--- config.mk ---
export PLATFORM = ihp-sg13g2
export DESIGN_NAME = flow_ctrl
export DESIGN_NICKNAME = d
export VERILOG_FILES = /design/src/rtl/flow_ctrl.sv
export SDC_FILE = /design/constraint.sdc
export NUM_CORES = 1
export LEC_CHECK = 0
export BUFFER_PORTS_ARGS = -buffer_cell sg13g2_buf_2
export CAP_MARGIN = 25
export CELL_PAD_IN_SITES_DETAIL_PLACEMENT = 1
export CELL_PAD_IN_SITES_GLOBAL_PLACEMENT = 2
export CORE_UTILIZATION = 34
export DETAILED_ROUTE_END_ITERATION = 7
export GPL_TIMING_DRIVEN = 0
export HOLD_SLACK_MARGIN = 0.1
export PLACE_DENSITY = 0.81
export SKIP_CTS_REPAIR_TIMING = 1
export SYNTH_ARGS = -nofsm -noshare
export SYNTH_HDL_FRONTEND = slang
export SYNTH_SLANG_ARGS = --single-unit
--- constraint.sdc ---
create_clock -name clk -period 1.45 [get_ports clk]
set_input_delay 0.2175 -clock clk [delete_from_list [all_inputs] [get_ports clk]]
set_output_delay 0.2175 -clock clk [all_outputs]
set_load 0.01 [all_outputs]
--- src/rtl/flow_ctrl.sv ---
// flow_ctrl: central pipeline flow controller.
//
// Decides, each cycle, whether the PC register and the IF/ID and ID/EX
// pipeline registers advance (WORK), hold (STOP) or flush (REFRESH). It also
// tells the PC whether to take PC+4 or load a redirect target. It arbitrates
// debug halt, bus wait, pending redirects, interrupts, jumps, divider busy and
// load-use hazards. A redirect that arrives while the PC is frozen is parked in
// a one-entry pending slot and applied on the first cycle the PC can move.
//
// Ports:
//   clk, rst_n      clock, synchronous active-low reset
//   jump_req_i      EX branch/jump taken, target on jump_addr_i
//   int_req_i       interrupt request (level), vector on int_addr_i
//   int_ack_o       pulse: interrupt redirect taken/captured this cycle
//   load_use_i      load-use hazard in ID
//   div_busy_i      multi-cycle divider busy in EX
//   bus_wait_i      instruction/data bus not ready
//   jtag_halt_i     debug halt request (level)
//   halted_o        core is halted
//   flow_pc_o       PC register flow code
//   flow_if_id_o    IF/ID register flow code
//   flow_id_ex_o    ID/EX register flow code
//   next_pc_four_o  1 = PC+4, 0 = load next_pc_o
//   next_pc_o       redirect target
//   stall_cnt_o     saturating count of cycles with the PC stopped

`ifndef FLOW_WORK
`define FLOW_WORK 2'd0
`endif
`ifndef FLOW_STOP
`define FLOW_STOP 2'd1
`endif
`ifndef FLOW_REFRESH
`define FLOW_REFRESH 2'd2
`endif

module flow_ctrl #(
  parameter int CPU_WIDTH    = 32,
  parameter int FLOW_WIDTH   = 2,
  parameter int DRAIN_CYCLES = 2
) (
  input  logic                  clk,
  input  logic                  rst_n,
  input  logic                  jump_req_i,
  input  logic [CPU_WIDTH-1:0]  jump_addr_i,
  input  logic                  int_req_i,
  input  logic [CPU_WIDTH-1:0]  int_addr_i,
  output logic                  int_ack_o,
  input  logic                  load_use_i,
  input  logic                  div_busy_i,
  input  logic                  bus_wait_i,
  input  logic                  jtag_halt_i,
  output logic                  halted_o,
  output logic [FLOW_WIDTH-1:0] flow_pc_o,
  output logic [FLOW_WIDTH-1:0] flow_if_id_o,
  output logic [FLOW_WIDTH-1:0] flow_id_ex_o,
  output logic                  next_pc_four_o,
  output logic [CPU_WIDTH-1:0]  next_pc_o,
  output logic [31:0]           stall_cnt_o
);

  localparam int DRAIN_W = (DRAIN_CYCLES > 1) ? $clog2(DRAIN_CYCLES) : 1;

  localparam logic [FLOW_WIDTH-1:0] F_WORK    = FLOW_WIDTH'(`FLOW_WORK);
  localparam logic [FLOW_WIDTH-1:0] F_STOP    = FLOW_WIDTH'(`FLOW_STOP);
  localparam logic [FLOW_WIDTH-1:0] F_REFRESH = FLOW_WIDTH'(`FLOW_REFRESH);

  typedef enum logic [1:0] {
    S_RUN   = 2'd0,
    S_DRAIN = 2'd1,
    S_HALT  = 2'd2
  } state_t;

  state_t                 state, state_nxt;
  logic                   pend_vld, pend_vld_nxt;
  logic [CPU_WIDTH-1:0]   pend_addr, pend_addr_nxt;
  logic [DRAIN_W-1:0]     drain_cnt, drain_cnt_nxt;
  logic [31:0]            stall_cnt_nxt;

  // State register (plus the small amount of state that travels with it)
  always_ff @(posedge clk) begin
    if (!rst_n) begin
      state       <= S_RUN;
      pend_vld    <= 1'b0;
      pend_addr   <= '0;
      drain_cnt   <= '0;
      stall_cnt_o <= '0;
    end else begin
      state       <= state_nxt;
      pend_vld    <= pend_vld_nxt;
      pend_addr   <= pend_addr_nxt;
      drain_cnt   <= drain_cnt_nxt;
      stall_cnt_o <= stall_cnt_nxt;
    end
  end

  // Next-state logic
  always_comb begin
    state_nxt     = state;
    pend_vld_nxt  = pend_vld;
    pend_addr_nxt = pend_addr;
    drain_cnt_nxt = drain_cnt;
    unique case (state)
      S_RUN: begin
        if (jtag_halt_i) begin
          state_nxt     = S_DRAIN;
          drain_cnt_nxt = DRAIN_W'(DRAIN_CYCLES - 1);
        end else if (bus_wait_i) begin
          // PC frozen: park the redirect; an interrupt beats a jump and
          // either one overwrites an earlier parked target.
          if (int_req_i) begin
            pend_vld_nxt  = 1'b1;
            pend_addr_nxt = int_addr_i;
          end else if (jump_req_i) begin
            pend_vld_nxt  = 1'b1;
            pend_addr_nxt = jump_addr_i;
          end
        end else if (pend_vld) begin
          pend_vld_nxt = 1'b0;
        end
      end
      S_DRAIN: begin
        // Jumps resolved by the draining EX stage must not be lost.
        if (jump_req_i) begin
          pend_vld_nxt  = 1'b1;
          pend_addr_nxt = jump_addr_i;
        end
        if (!jtag_halt_i) begin
          state_nxt = S_RUN;
        end else if (drain_cnt == '0) begin
          state_nxt = S_HALT;
        end else if (!bus_wait_i) begin
          drain_cnt_nxt = drain_cnt - DRAIN_W'(1);
        end
      end
      S_HALT: begin
        if (!jtag_halt_i) state_nxt = S_RUN;
      end
      default: state_nxt = S_RUN;
    endcase
  end

  // Saturating stall counter
  always_comb begin
    stall_cnt_nxt = stall_cnt_o;
    if ((flow_pc_o == F_STOP) && (stall_cnt_o != 32'hFFFF_FFFF))
      stall_cnt_nxt = stall_cnt_o + 32'd1;
  end

  // Output logic
  always_comb begin
    flow_pc_o      = F_WORK;
    flow_if_id_o   = F_WORK;
    flow_id_ex_o   = F_WORK;
    next_pc_four_o = 1'b1;
    next_pc_o      = pend_addr;
    int_ack_o      = 1'b0;
    halted_o       = 1'b0;
    unique case (state)
      S_RUN: begin
        if (jtag_halt_i) begin
          // Freeze fetch, flush IF/ID, let the instruction in ID move to EX.
          flow_pc_o    = F_STOP;
          flow_if_id_o = F_REFRESH;
          flow_id_ex_o = F_WORK;
        end else if (bus_wait_i) begin
          flow_pc_o    = F_STOP;
          flow_if_id_o = F_STOP;
          flow_id_ex_o = F_STOP;
          int_ack_o    = int_req_i;
        end else if (pend_vld) begin
          next_pc_four_o = 1'b0;
          next_pc_o      = pend_addr;
          flow_if_id_o   = F_REFRESH;
          flow_id_ex_o   = F_REFRESH;
        end else if (int_req_i && !div_busy_i) begin
          next_pc_four_o = 1'b0;
          next_pc_o      = int_addr_i;
          int_ack_o      = 1'b1;
          flow_if_id_o   = F_REFRESH;
          flow_id_ex_o   = F_REFRESH;
        end else if (jump_req_i) begin
          next_pc_four_o = 1'b0;
          next_pc_o      = jump_addr_i;
          flow_if_id_o   = F_REFRESH;
          flow_id_ex_o   = F_REFRESH;
        end else if (div_busy_i) begin
          flow_pc_o    = F_STOP;
          flow_if_id_o = F_STOP;
          flow_id_ex_o = F_STOP;
        end else if (load_use_i) begin
          // Hold PC and IF/ID, inject a bubble into EX.
          flow_pc_o    = F_STOP;
          flow_if_id_o = F_STOP;
          flow_id_ex_o = F_REFRESH;
        end
      end
      S_DRAIN: begin
        flow_pc_o    = F_STOP;
        flow_if_id_o = F_REFRESH;
        flow_id_ex_o = F_REFRESH;
      end
      S_HALT: begin
        halted_o     = 1'b1;
        flow_pc_o    = F_STOP;
        flow_if_id_o = F_STOP;
        flow_id_ex_o = F_STOP;
      end
      default: begin
        flow_pc_o    = F_STOP;
        flow_if_id_o = F_STOP;
        flow_id_ex_o = F_STOP;
      end
    endcase
    if (!rst_n) begin
      flow_pc_o      = F_REFRESH;
      flow_if_id_o   = F_REFRESH;
      flow_id_ex_o   = F_REFRESH;
      next_pc_four_o = 1'b1;
      next_pc_o      = '0;
      int_ack_o      = 1'b0;
      halted_o       = 1'b0;
    end
  end

endmodule
# Word level (Yosys, flattened, before mapping)
# Cells that the tools add are included.
# classes
n_addsub	2
eq_ne	10
muxes	66
n_reduce_logical	9
# ops
operator	n
$mux 32	10
$pmux 32 s2	1
$mux 2	20
$add 32x1->32 const B	1
$ne 32x32->1 const B	1
$mux 1	30
$ne 2x2->1 const B	5
$reduce_and 3->1	3
$pmux 2 s2	2
$pmux 2 s3	1
$eq 2x1->1 const B	2
$pmux 1 s2	2
$ne 3x3->1 const B	1
$eq 2x2->1 const B	1
$logic_and 1x1->1	2
$logic_not 2->1	1
$reduce_and 2->1	1
$reduce_bool 2->1	1
$logic_not 1->1	1
$sub 1x1->1 const B	1
# word_totals
reg_bits	68
output_inout_bits	73
elab_cells	92

# Longest topological paths before layout
# Gate-level depths: netlist of the first run.
# logic_depth
word_depth	11
ltp_mapped	8
mapped_depth_nobuf	5

# Worst setup path after synthesis of the first run
# Ideal clock, no wire load.
# synth_timing
path_kind	reg-to-output
from	reg state[0]
to	out next_pc_o[23]
arrival_ps	1078
slack_ps	154
stages_incl_launch_ff	9
cell_sequence	dfrbpq_1 buf_8 nor4_2 nand2b_2 buf_4 buf_8 nor3_1 a21oi_1 nor2_1
# synth_between
elab_chain_cells	3
# synth_rtl
item	line	source
from (decl)	74	state_t state, state_nxt;
from (signal assigned)	89	state <= state_nxt;
$logic_not 2->1	159	unique case (state)
$mux 32	159	
$mux 32	215	if (!rst_n) begin
to (decl)	58	output logic [CPU_WIDTH-1:0] next_pc_o,
# Every way passes these cells.

# Worst setup path in the final report of the first run
# layout_timing
from	reg state[0]
to	out next_pc_o[11]
# Same word-level chain as after synthesis.

==> impl_summary.md, run 1 <==
Final layout
The net count reported at finish is roughly 1000. Compared with the post-synthesis result, the final layout area differs by 40.5%. In the final layout, the share of cells above drive strength 1 is 0.298.

The library cells used most frequently in the layout, excluding fill and tap cells, are 159 x buf_2, 106 x nor2_1, 85 x buf_1. The multi-input combinational cell area is 5680 um2. For this run, the number of standard cells in the final layout without fillers is ~980.

The number of antenna diodes in the final layout is 0. The sequential cells in the finished layout cover a total of 3350 um2. Leaving out fill and tap cells, the most frequent cell in the layout is buf_2. The filler cells instantiated in the layout total 1949.

The share of the core filled with cells is 0.492.

STA
The number of hold violations in the final report came to 0. The final total negative setup slack is -5610 ps. The count of pins over their slew limit is 0. Setup repair after global routing could not meet its margin everywhere.

Setup violations remaining at the end of the flow were counted as 34. The max-fanout violation count is 1. The final clock period utilization by the worst path is 1.15. The worst-margin pin slew is approximately 290 ps. The achievable clock frequency is around 0.60 GHz. The worst setup skew after layout is 5.59 ps. For the finished layout, the period the worst path requires is 1660 ps. The final setup slack of the worst path is -211 ps. The relative max-transition margin is 0.885.

Synth
The simple logic cell fraction of the synthesized area is 0.284. The xor/xnor cell area share of the yosys netlist is 0.00153. In this run the cell area of the synthesized design comes to roughly 9500 um2.

For this run, the number of Yosys warnings is 1. The share of synthesized area in the top cell type comes to 0.351. The flip-flop and latch count after synthesis is ~70. The average instance in the mapped netlist occupies around 14 um2. The number of standard cells after synthesis is between 600 and 700.

The post-synthesis cell type with the largest combined area is dfrbpq_1. Yosys attributes the largest share of cell area to dfrbpq_1 35%, mux2_1 14%, nor2_1 9.3%. After synthesis, the netlist uses 34 different library cells. The portion of the post-synthesis area used by sequential elements is 0.351. The share of the synthesized area in compound gates (AO/OA/AOI/OAI) is 0.144.

The combinational family with the most area after synthesis is simple AND/OR/NAND/NOR gates. The multiplexer share of the synthesized area is 0.143.

Setup path
The category of the most critical setup path is flip-flop to output pin. The endpoint kind of the worst setup timing path is an output pin. Data on the critical path is required at its endpoint by about 1200 ps. At the worst endpoint, the arrival time is 1440 ps. The peak fanout along the critical path is 8.

The startpoint identified for the worst register-to-register timing path is stall_cnt_o[6]. Traced cell by cell, the critical path runs through buf_8 -> nor4_2 -> nand2b_2 -> buf_8 -> buf_16 -> buf_16 -> nor3_2 -> a21oi_2 -> nor2_1 -> buf_2. The endpoint of the worst register-to-register path is stall_cnt_o[20]. Across all register-to-register paths, the minimum setup slack is 0 ps.

Among cell families on the critical path, the largest total delay comes from buffers and inverters. For this run, the slowest stage of the critical path takes 190 ps. The worst setup path is launched from a flip-flop.

The slowest stage of the critical path is the nor4_2 cell. The number of buffers and inverters on the critical path is 5. The worst reg-to-reg path cell count is 9.

Run status
The checks that failed: fanout limit, setup timing. The flow ran to the end, but the final reports show violations.

Placed design
The total placed cells including tap cells is between 900 and 1000. Routability-driven placement finished with a final weighted congestion of roughly 0.55. The HPWL after detailed placement is about 23 mm. The count of input and output buffers is about 140.

Routing
For this run, design rule violations remaining after detail routing come to 0. The detailed-routed wire length on Metal3 is around 12 mm. The number of nets with antenna violations after routing is 0. The first TritonRoute pass finished after 4 iterations. Dividing the detail-routed wire length by the instance count gives between 20 and 30 um. The final layout contains routed wiring with a total length of slightly below 30 mm.

The Metal4 routed wirelength is 907 um. In the routed layout, each cell is associated on average with a via count of 5.77. After the first detailed-routing iteration, the DRC count stood at 320. For this block, wires on Metal2 add up to between 15 and 20 mm. The routed layout has about 5700 vias.

Clocking
The deepest clock path buffer count is 2. The worst-skew pair later-pin latency is approximately 300 ps. The cell sitting at the root of the clock tree is a buf_8. The CTS sink count is 68. The number of buffers created by CTS is 17. CTS built an H-tree with a depth of 4. The CTS tree is done. The clock-pin slew of the registers on the worst-case setup and hold paths is approximately 30 ps.

GRT
For this run, the total global-route usage over all layers was measured as 0.0911. The largest net degree at the start of global routing is 17. The number of global-route vias before repair is a little under 6000. The global route total overflow is 0. The first global-routing pass estimated 42.7 mm of wire. The initial antenna violation count is 0.

Floorplanning
The effective utilization at floorplan is 0.350. The overall die area is roughly 40000 um2. The height of the die is 202 um. After floorplanning, the core was divided into 43 placement rows. The flow inserted 0 tap cells. The number of top-level pins is around 150.

After floorplanning, the core was sized to cover 27100 um2. The die is roughly 200 um wide.

Power
The power per cell area is about 440 nW/um2. The worst-case IR drop observed on VDD is approximately 9.8 mV. The static leakage is ~0.85 uW.

Worst hold path
The path with the worst hold slack has its endpoint at state[1]. The tightest min-delay check is of the primary input to flip-flop type. The number of cells on the worst hold path is 3. The startpoint of the most critical hold path is jtag_halt_i.

Job
The number of violations of the max-capacitance limit is 0.
==> area by class of cell <==
class / count / area share
inverters: 22 / 0.00953
flip-flops and latches: 68 / 0.252
plain buffers: 55 / 0.0482
clock inverters: 12 / 0.00490
clock buffers: 17 / 0.0562
tie cells: 68 / 0.0370
repair buffers: 218 / 0.167
multi-input cells: 519 / 0.426
==> per-layer routing <==
layer,vias up,part of all wire,global-route usage
Metal1,2904,-,-
Metal2,2617,0.55,0.230
Metal3,126,0.42,0.141
Metal4,4,0.031,0.00335
Metal5,-,0.00031,0
==> metrics by stage <==
| step | power (uW) | cell area [um2] | worst slack (ps) | hold slack (ps) |
|---|---|---|---|---|
| 2_1_floorplan | 3150 | 9970 | 154 | 278 |
| 3_5_place_dp | 3460 | 11600 | -643 | 304 |
| 6_report | 5930 | 13300 | -211 | 158 |
| 5_1_grt | 6130 | 13300 | -294 | 162 |
| 3_3_place_gp | 3390 | 11300 | -213 | 292 |
| 4_1_cts | 5870 | 12400 | -917 | 131 |
==> registers in the layout, summed over array words and instances (netlist names) <==
register     flops
pend_vld         1
state            2
pend_addr       32
drain_cnt        1
stall_cnt_o     32
==> power by group <==
group | total, uW | internal, uW | switching, uW
registers | 2680 | 2640 | 43.9
clock network | 2400 | 1670 | 722
logic | 852 | 396 | 456
==> cell families after synthesis <==
| logic type | Yosys count |
|---|---|
| compound gates | 145 |
| flops | 68 |
| simple gates | 298 |
| other cells | 1 |
| xor+xnor | 1 |
| buf+inv | 79 |
| mux | 75 |
==> cell usage after synthesis, drive strengths merged <==
library cell and count:
tiehi 1, nor4 8, dfrbpq 68, or4 1, nand4 7, buf 57
a21o 11, or2 3, a221oi 2, nor3 52, o21ai 43, inv 22
and2 15, and4 4, nand2b 11, or3 4, a22oi 1, mux2 75
xnor2 1, and3 4, nand3b 1, nor2 122, nand3 19, a21oi 88
nor2b 3, nand2 44
==> worst register-to-register path: stages (launching register included) <==
cell      delay (ps)
dfrbpq_2         190
and4_1           180
buf_8             90
nand4_1          180
buf_1            120
a221oi_1         100
buf_4            150
buf_8             80
nand3_1          110
mux2_1           160
==> worst max-delay path by stage <==
stage	to	depth (start not counted)	slack (ps)	start
6_report	next_pc_o[11]	10	-210	state[0]
5_1_grt	next_pc_o[21]	10	-290	state[0]
4_1_cts	next_pc_o[28]	11	-920	state[0]
3_5_place_dp	next_pc_o[28]	11	-640	jtag_halt_i
3_3_place_gp	next_pc_o[29]	9	-210	jtag_halt_i
2_1_floorplan	next_pc_o[23]	8	150	state[0]
Power figures use the tool's default switching activity.
==> run 2: changes to the inputs <==
--- a/config.mk
+++ b/config.mk
@@ -7,13 +7,11 @@
 export LEC_CHECK = 0
 export BUFFER_PORTS_ARGS = -buffer_cell sg13g2_buf_2
 export CAP_MARGIN = 25
-export CELL_PAD_IN_SITES_DETAIL_PLACEMENT = 1
-export CELL_PAD_IN_SITES_GLOBAL_PLACEMENT = 2
-export CORE_UTILIZATION = 34
+export CORE_UTILIZATION = 50
 export DETAILED_ROUTE_END_ITERATION = 7
 export GPL_TIMING_DRIVEN = 0
 export HOLD_SLACK_MARGIN = 0.1
-export PLACE_DENSITY = 0.81
+export PLACE_DENSITY = 0.74
 export SKIP_CTS_REPAIR_TIMING = 1
 export SYNTH_ARGS = -nofsm -noshare
 export SYNTH_HDL_FRONTEND = slang
==> impl_summary.md, run 2 (synthesis results as in run 1) <==
STA
The max-fanout violation count is 1 (unchanged). The final setup slack of the worst path came to -242 ps (-30.9 ps). The achievable clock frequency is 0.591 GHz (-1.8%). The worst setup skew after layout is 4.95 ps (-0.631 ps).

The number of hold violations in the final report is 0 (unchanged). Setup repair after global routing could not meet its margin everywhere. The final count of negative-setup-slack endpoints was 38 (+12%). The time the worst path needs with I/O delays and setup is 1690 ps (+30.9 ps).

The worst-margin pin slew was 293 ps (+4.42 ps). The final clock period utilization by the worst path is 1.17 (+0.0213). The worst hold margin is 158 ps (+0.127 ps).

The count of pins over their slew limit was 0 (unchanged). The relative max-transition margin is 0.883 (-0.00176).

Placed design
The minimum setup slack after placement is -526 ps (+117 ps). The count of input and output buffers is 142 (unchanged). The HPWL after detailed placement came to 19.8 mm (-13%). The final RePlAce weighted congestion was 0.556 (+1.7%).

Final layout
The library cell used most frequently in the layout, excluding fill and tap cells, is buf_2. The share of the core filled with cells was 0.709 (+0.217). The net count reported at finish is 1052 (+1.1%). Compared with the post-synthesis result, the final layout area differs by 39.7%.

The largest registers in the layout are pend_addr (32), stall_cnt_o (32), state (2). The fraction of final layout cells with drive strength greater than 1 came to 0.312 (+0.0139). The library cells used most frequently in the layout, excluding fill and tap cells, are 157 x buf_2, 102 x nor2_1, 93 x buf_1. The count of inserted antenna diode cells was 0 (unchanged).

Setup path
The sort of element at the start of the critical path is a flip-flop. The arrival time at the worst endpoint came to 1470 ps (+30 ps). The endpoint kind of the worst setup timing path is an output pin. The critical path is of the flip-flop to output pin type. The required time reported for the critical path endpoint is 1230 ps (about the same). The peak fanout along the critical path was 8 (unchanged).

Routing
The mean number of vias per cell came to 5.95 (+3.0%). The total via count after detailed routing was 5886 (+4.2%). The number of DRC violations after detailed-routing iteration 0 is 433 (+35%).

The per-cell routed wire length is 26.5 um (-9.9%). The detailed-router iteration count before antenna repair is 4 (unchanged). The overall routed net length is 26.3 mm (-8.9%). The residual DRC count is 0 (unchanged). The number of nets with antenna violations after routing was 0 (unchanged).

GRT
The number of global-route vias before repair was 5707 (-4.0%). The overall routing resource usage is 0.111 (+0.0203). The global route total overflow is 0 (unchanged). The initial antenna violation count is 0 (unchanged).

The largest net degree at the start of global routing is 17 (unchanged). The wire length of the first global-routing pass was 38.2 mm (-11%).

Power
The total design power was 4990 uW (-16%). The share of total power consumed by net switching was 0.217 (+0.0113). The internal power is 3900 uW (-17%). The switching power total is 1080 uW (-11%). The combinational share of power was 0.175 (+0.031). The maximum resistive drop on vdd is 9.14 mV (-6.5%). The portion of total power attributed to sequential cells is 0.537 (+0.085). The static leakage is 0.436 uW (-49%).

The power share of the clock group was 0.288 (-0.116). The power per cell area is 376 nW/um2 (-15%).

Clocking
The number of levels the H-tree was split into was 4 (unchanged). The deepest clock path buffer count is 2 (unchanged). The CTS sink count came to 68 (unchanged). The number of buffers created by CTS is 17 (unchanged).

The tree is rooted in a buf_4. The clock-pin slew of the registers on the worst-case setup and hold paths is 30 ps (about the same). The CTS tree is done.

The worst-skew pair later-pin latency was 330 ps (+30 ps).

Worst hold path
The path class of the tightest hold or removal check is primary input to flip-flop.

Floorplanning
The effective utilization at floorplan is 0.508 (+0.157). The height of the die was 173 um (-14%). The overall die area came to 29800 um2 (-27%). The number of well taps is 0 (unchanged). The die outline width was 173 um (-14%).

The core footprint is 18700 um2 (-31%). The number of core rows is 36 (-16%). The number of top-level pins is 145 (unchanged).

Run status
The flow ran to the end, but the final reports show violations. The final reports fail on fanout limit, setup timing.

Job
The number of violations of the max-capacitance limit is 0 (unchanged).
==> run 2: cell count changes in the layout (fill, tap and decap cells not counted), sizes merged <==
| cell | previous run | this run |
|---|---|---|
| buf | 290 | 300 |
| dlygate4sd3 | 0 | 1 |
==> run 2: final timing paths <==
kind	from	to	slack, ps	depth (start not counted)
setup / recovery	state[1]	next_pc_o[21]	-240	10
hold / removal	bus_wait_i	drain_cnt	160	3
setup reg to reg	stall_cnt_o[3]	stall_cnt_o[13]	0	10
hold reg to reg	stall_cnt_o[5]	stall_cnt_o[5]	310	2
==> run 2: critical path, stage by stage (launching register included) <==
cell	delay, ps
dfrbpq_2	200
nor4_2	220
nand2b_2	90
buf_8	100
buf_16	80
buf_16	80
buf_16	80
nor3_2	90
a21oi_2	50
nor2_1	60
buf_2	100
==> run 2: routing by layer <==
metal	track usage	vias up	wire [um]
Metal5	0	-	19
Metal4	0.00246	2	1250
Metal3	0.168	219	10700
Metal2	0.288	2738	14300
Metal1	-	2927	-
==> run 2: area by class of cell <==
type / count / area, um2
tie cells: 68 / 494
repair buffers: 230 / 2420
flip-flops and latches: 68 / 3360
multi-input cells: 519 / 5750
clock buffers: 17 / 392
inverters: 22 / 125
clock inverters: 12 / 65.3
fillers: 891 / 5430
plain buffers: 54 / 653
==> run 2: power by group through the flow <==
stage	clock, uW	combinational, uW	sequential, uW
2_1_floorplan	0	465	2680
3_3_place_gp	0	682	2690
3_5_place_dp	0	735	2690
4_1_cts	1460	739	2670
5_1_grt	1540	944	2680
6_report	1440	871	2680
==> run 2: through the flow <==
| stage | cells | TNS (ps) | area, um2 |
|---|---|---|---|
| after floorplan | 734 | 0 | 9970 |
| final | 990 | -6110 | 13300 |
| after detailed placement | 922 | -16630 | 11600 |
| after CTS | 951 | -28290 | 12100 |
| after global routing | 990 | -12120 | 13300 |
| after global placement | 876 | -2880 | 11300 |
==> run 3: changes to the inputs <==
--- a/config.mk
+++ b/config.mk
@@ -7,11 +7,12 @@
 export LEC_CHECK = 0
 export BUFFER_PORTS_ARGS = -buffer_cell sg13g2_buf_2
 export CAP_MARGIN = 25
-export CORE_UTILIZATION = 50
+export CORE_ASPECT_RATIO = 0.5
+export CORE_UTILIZATION = 35
 export DETAILED_ROUTE_END_ITERATION = 7
 export GPL_TIMING_DRIVEN = 0
 export HOLD_SLACK_MARGIN = 0.1
-export PLACE_DENSITY = 0.74
+export PLACE_DENSITY = 0.55
 export SKIP_CTS_REPAIR_TIMING = 1
 export SYNTH_ARGS = -nofsm -noshare
 export SYNTH_HDL_FRONTEND = slang
==> impl_summary.md, run 3 (synthesis results as in run 1) <==
Clocking
The worst-skew pair later-pin latency was 300 ps (-30 ps). The clock root buffer is buf_8. The deepest clock path buffer count came to 2 (unchanged). The clock-pin slew of the registers on the worst-case setup and hold paths was 30 ps (about the same). The CTS sink count is 68 (unchanged). TritonCTS built the clock tree. The number of buffers created by CTS is 17 (unchanged). The number of levels the H-tree was split into came to 4 (unchanged).

Routing
The detailed-router iteration count before antenna repair was 4 (unchanged). The overall routed net length was 27.2 mm (+3.6%). The total via count after detailed routing is 5521 (-6.2%). The number of DRC violations after detailed-routing iteration 0 came to 336 (-22%).

The number of nets with antenna violations after routing is 0 (unchanged). The residual DRC count is 0 (unchanged). The per-cell routed wire length is 27.8 um (+4.9%). The mean number of vias per cell is 5.65 (-5.1%).

GRT
The initial antenna violation count is 0 (unchanged). The overall routing resource usage is 0.0852 (-0.0262). The number of global-route vias before repair is 5617 (-1.6%). The global route total overflow is 0 (unchanged). The largest net degree at the start of global routing came to 17 (unchanged). The wire length of the first global-routing pass is 40.2 mm (+5.4%).

Final layout
The fraction of final layout cells with drive strength greater than 1 is 0.312 (about the same). The area growth from synthesis to layout is 40.6%. The count of inserted antenna diode cells is 0 (unchanged). Leaving out fill and tap cells, the most frequent cell in the layout is buf_2.

The net count reported at finish is 1040 (-1.1%). The share of the core filled with cells came to 0.506 (-0.203). The post-route cell area was 13300 um2 (+0.64%). The largest registers in the layout are pend_addr (32), stall_cnt_o (32), state (2).

The top cell types in the final layout, fill and taps aside, are 164 x buf_2, 102 x nor2_1, 79 x buf_1.

Setup path
The cell with the most instances on the worst path is buf_8. The required time reported for the critical path endpoint is 1230 ps (about the same). The worst setup path is of the flip-flop to output pin kind. The critical path goes through nor4_2 -> nand2b_2 -> buf_8 -> buf_8 -> buf_16 -> nor3_2 -> a21oi_1 -> nor2_1 -> buf_2. The count of buffer and inverter cells on the critical path came to 4 (-1). The peak fanout along the critical path is 8 (unchanged).

The slowest stage of the critical path belongs to the cell dfrbpq_2. The endpoint kind of the worst setup timing path is an output pin. The arrival time at the worst endpoint is 1390 ps (-80 ps).

The delay of the slowest cell on the worst path is 200 ps (-20 ps). STA classifies the critical path startpoint as a flip-flop. The cell family with the largest share of critical-path delay is simple AND/OR/NAND/NOR gates.

Placed design
The final RePlAce weighted congestion is 0.483 (-13%). The post-detailed-placement cell area came to 11600 um2 (unchanged). The HPWL after detailed placement is 21.1 mm (+6.7%). The count of input and output buffers is 142 (unchanged).

Power
The power per cell area was 444 nW/um2 (+18%). The static leakage is 0.896 uW (+110%). The maximum resistive drop on vdd came to 8.71 mV (-4.6%).

STA
The count of pins over their slew limit is 0 (unchanged). The final clock period utilization by the worst path is 1.11 (-0.0550). The achievable clock frequency is 0.620 GHz (+5.0%). The worst setup skew after layout is 8.22 ps (+3.26 ps). The final count of negative-setup-slack endpoints came to 33 (-13%).

The worst hold margin is 131 ps (-26.7 ps). Setup repair after global routing could not meet its margin everywhere. The worst-margin pin slew is 308 ps (+14.8 ps). The final total negative setup slack is -3890 ps (+2220 ps).

The number of hold violations in the final report is 0 (unchanged). The final setup slack of the worst path is -162 ps (+79.8 ps). The relative max-transition margin was 0.877 (-0.00591).

The max-fanout violation count is 1 (unchanged). The time the worst path needs with I/O delays and setup is 1610 ps (-79.8 ps).

Floorplanning
The overall die area is 40600 um2 (+36%). The height of the die is 151 um (-12%). The number of core rows is 30 (-17%). The number of top-level pins was 145 (unchanged). The core footprint is 26300 um2 (+41%).

The die outline width came to 268 um (+55%). The effective utilization at floorplan was 0.360 (-0.148). The number of well taps was 0 (unchanged).

Run status
The final reports fail on fanout limit, setup timing. The run finished, with violations left.

Job
The number of violations of the max-capacitance limit came to 0 (unchanged).

Worst hold path
The type of the tightest min-delay check is primary input to flip-flop.
==> run 3: changes by cell type in the layout (fill, tap and decap cells not counted), sizes merged <==
cell         change
dlygate4sd3      -1
buf             -11
==> run 3: worst reg2reg max path, delay by kind of cell (launching register included) <==
family          cells  stage delay [ps]
compound gates      1              170
flops               1              190
simple gates        3              460
buf+inv             3              320
mux                 1              160
==> run 3: cell type report <==
cell class	instances	area (um2)
flip-flops and latches	68	3350
fillers	1572	13000
clock inverters	12	65.3
repair buffers	220	2270
inverters	22	125
tie cells	68	494
clock buffers	17	749
multi-input cells	519	5730
plain buffers	52	555
==> run 3: layer usage <==
layer	vias to the layer above	GRT usage	wire length, um	part of all wire
Metal5	-	0	0	0
Metal3	103	0.128	10800	0.40
Metal2	2513	0.222	15700	0.58
Metal4	0	0.000533	746	0.027
Metal1	2905	-	-	-
==> run 3: worst paths after layout <==
check	start	to	slack, ps	cells after the start
worst max-delay path	state[1]	next_pc_o[23]	-160	9
worst min-delay path	jtag_halt_i	state[1]	130	3
worst max register to register	stall_cnt_o[5]	stall_cnt_o[20]	30	8
worst min register to register	drain_cnt	drain_cnt	310	2
==> run 3: stage by stage <==
| stage | total power (uW) | setup slack [ps] | std cells |
|---|---|---|---|
| 2_1_floorplan | 3150 | 154 | 734 |
| 3_3_place_gp | 3390 | -230 | 876 |
| 3_5_place_dp | 3440 | -618 | 922 |
| 4_1_cts | 5870 | -922 | 951 |
| 5_1_grt | 6130 | -253 | 978 |
| 6_report | 5920 | -162 | 978 |
==> run 3: power by group <==
part / internal, uW / switching, uW
combinational: 390 / 447
clock: 1670 / 734
sequential: 2640 / 43.5
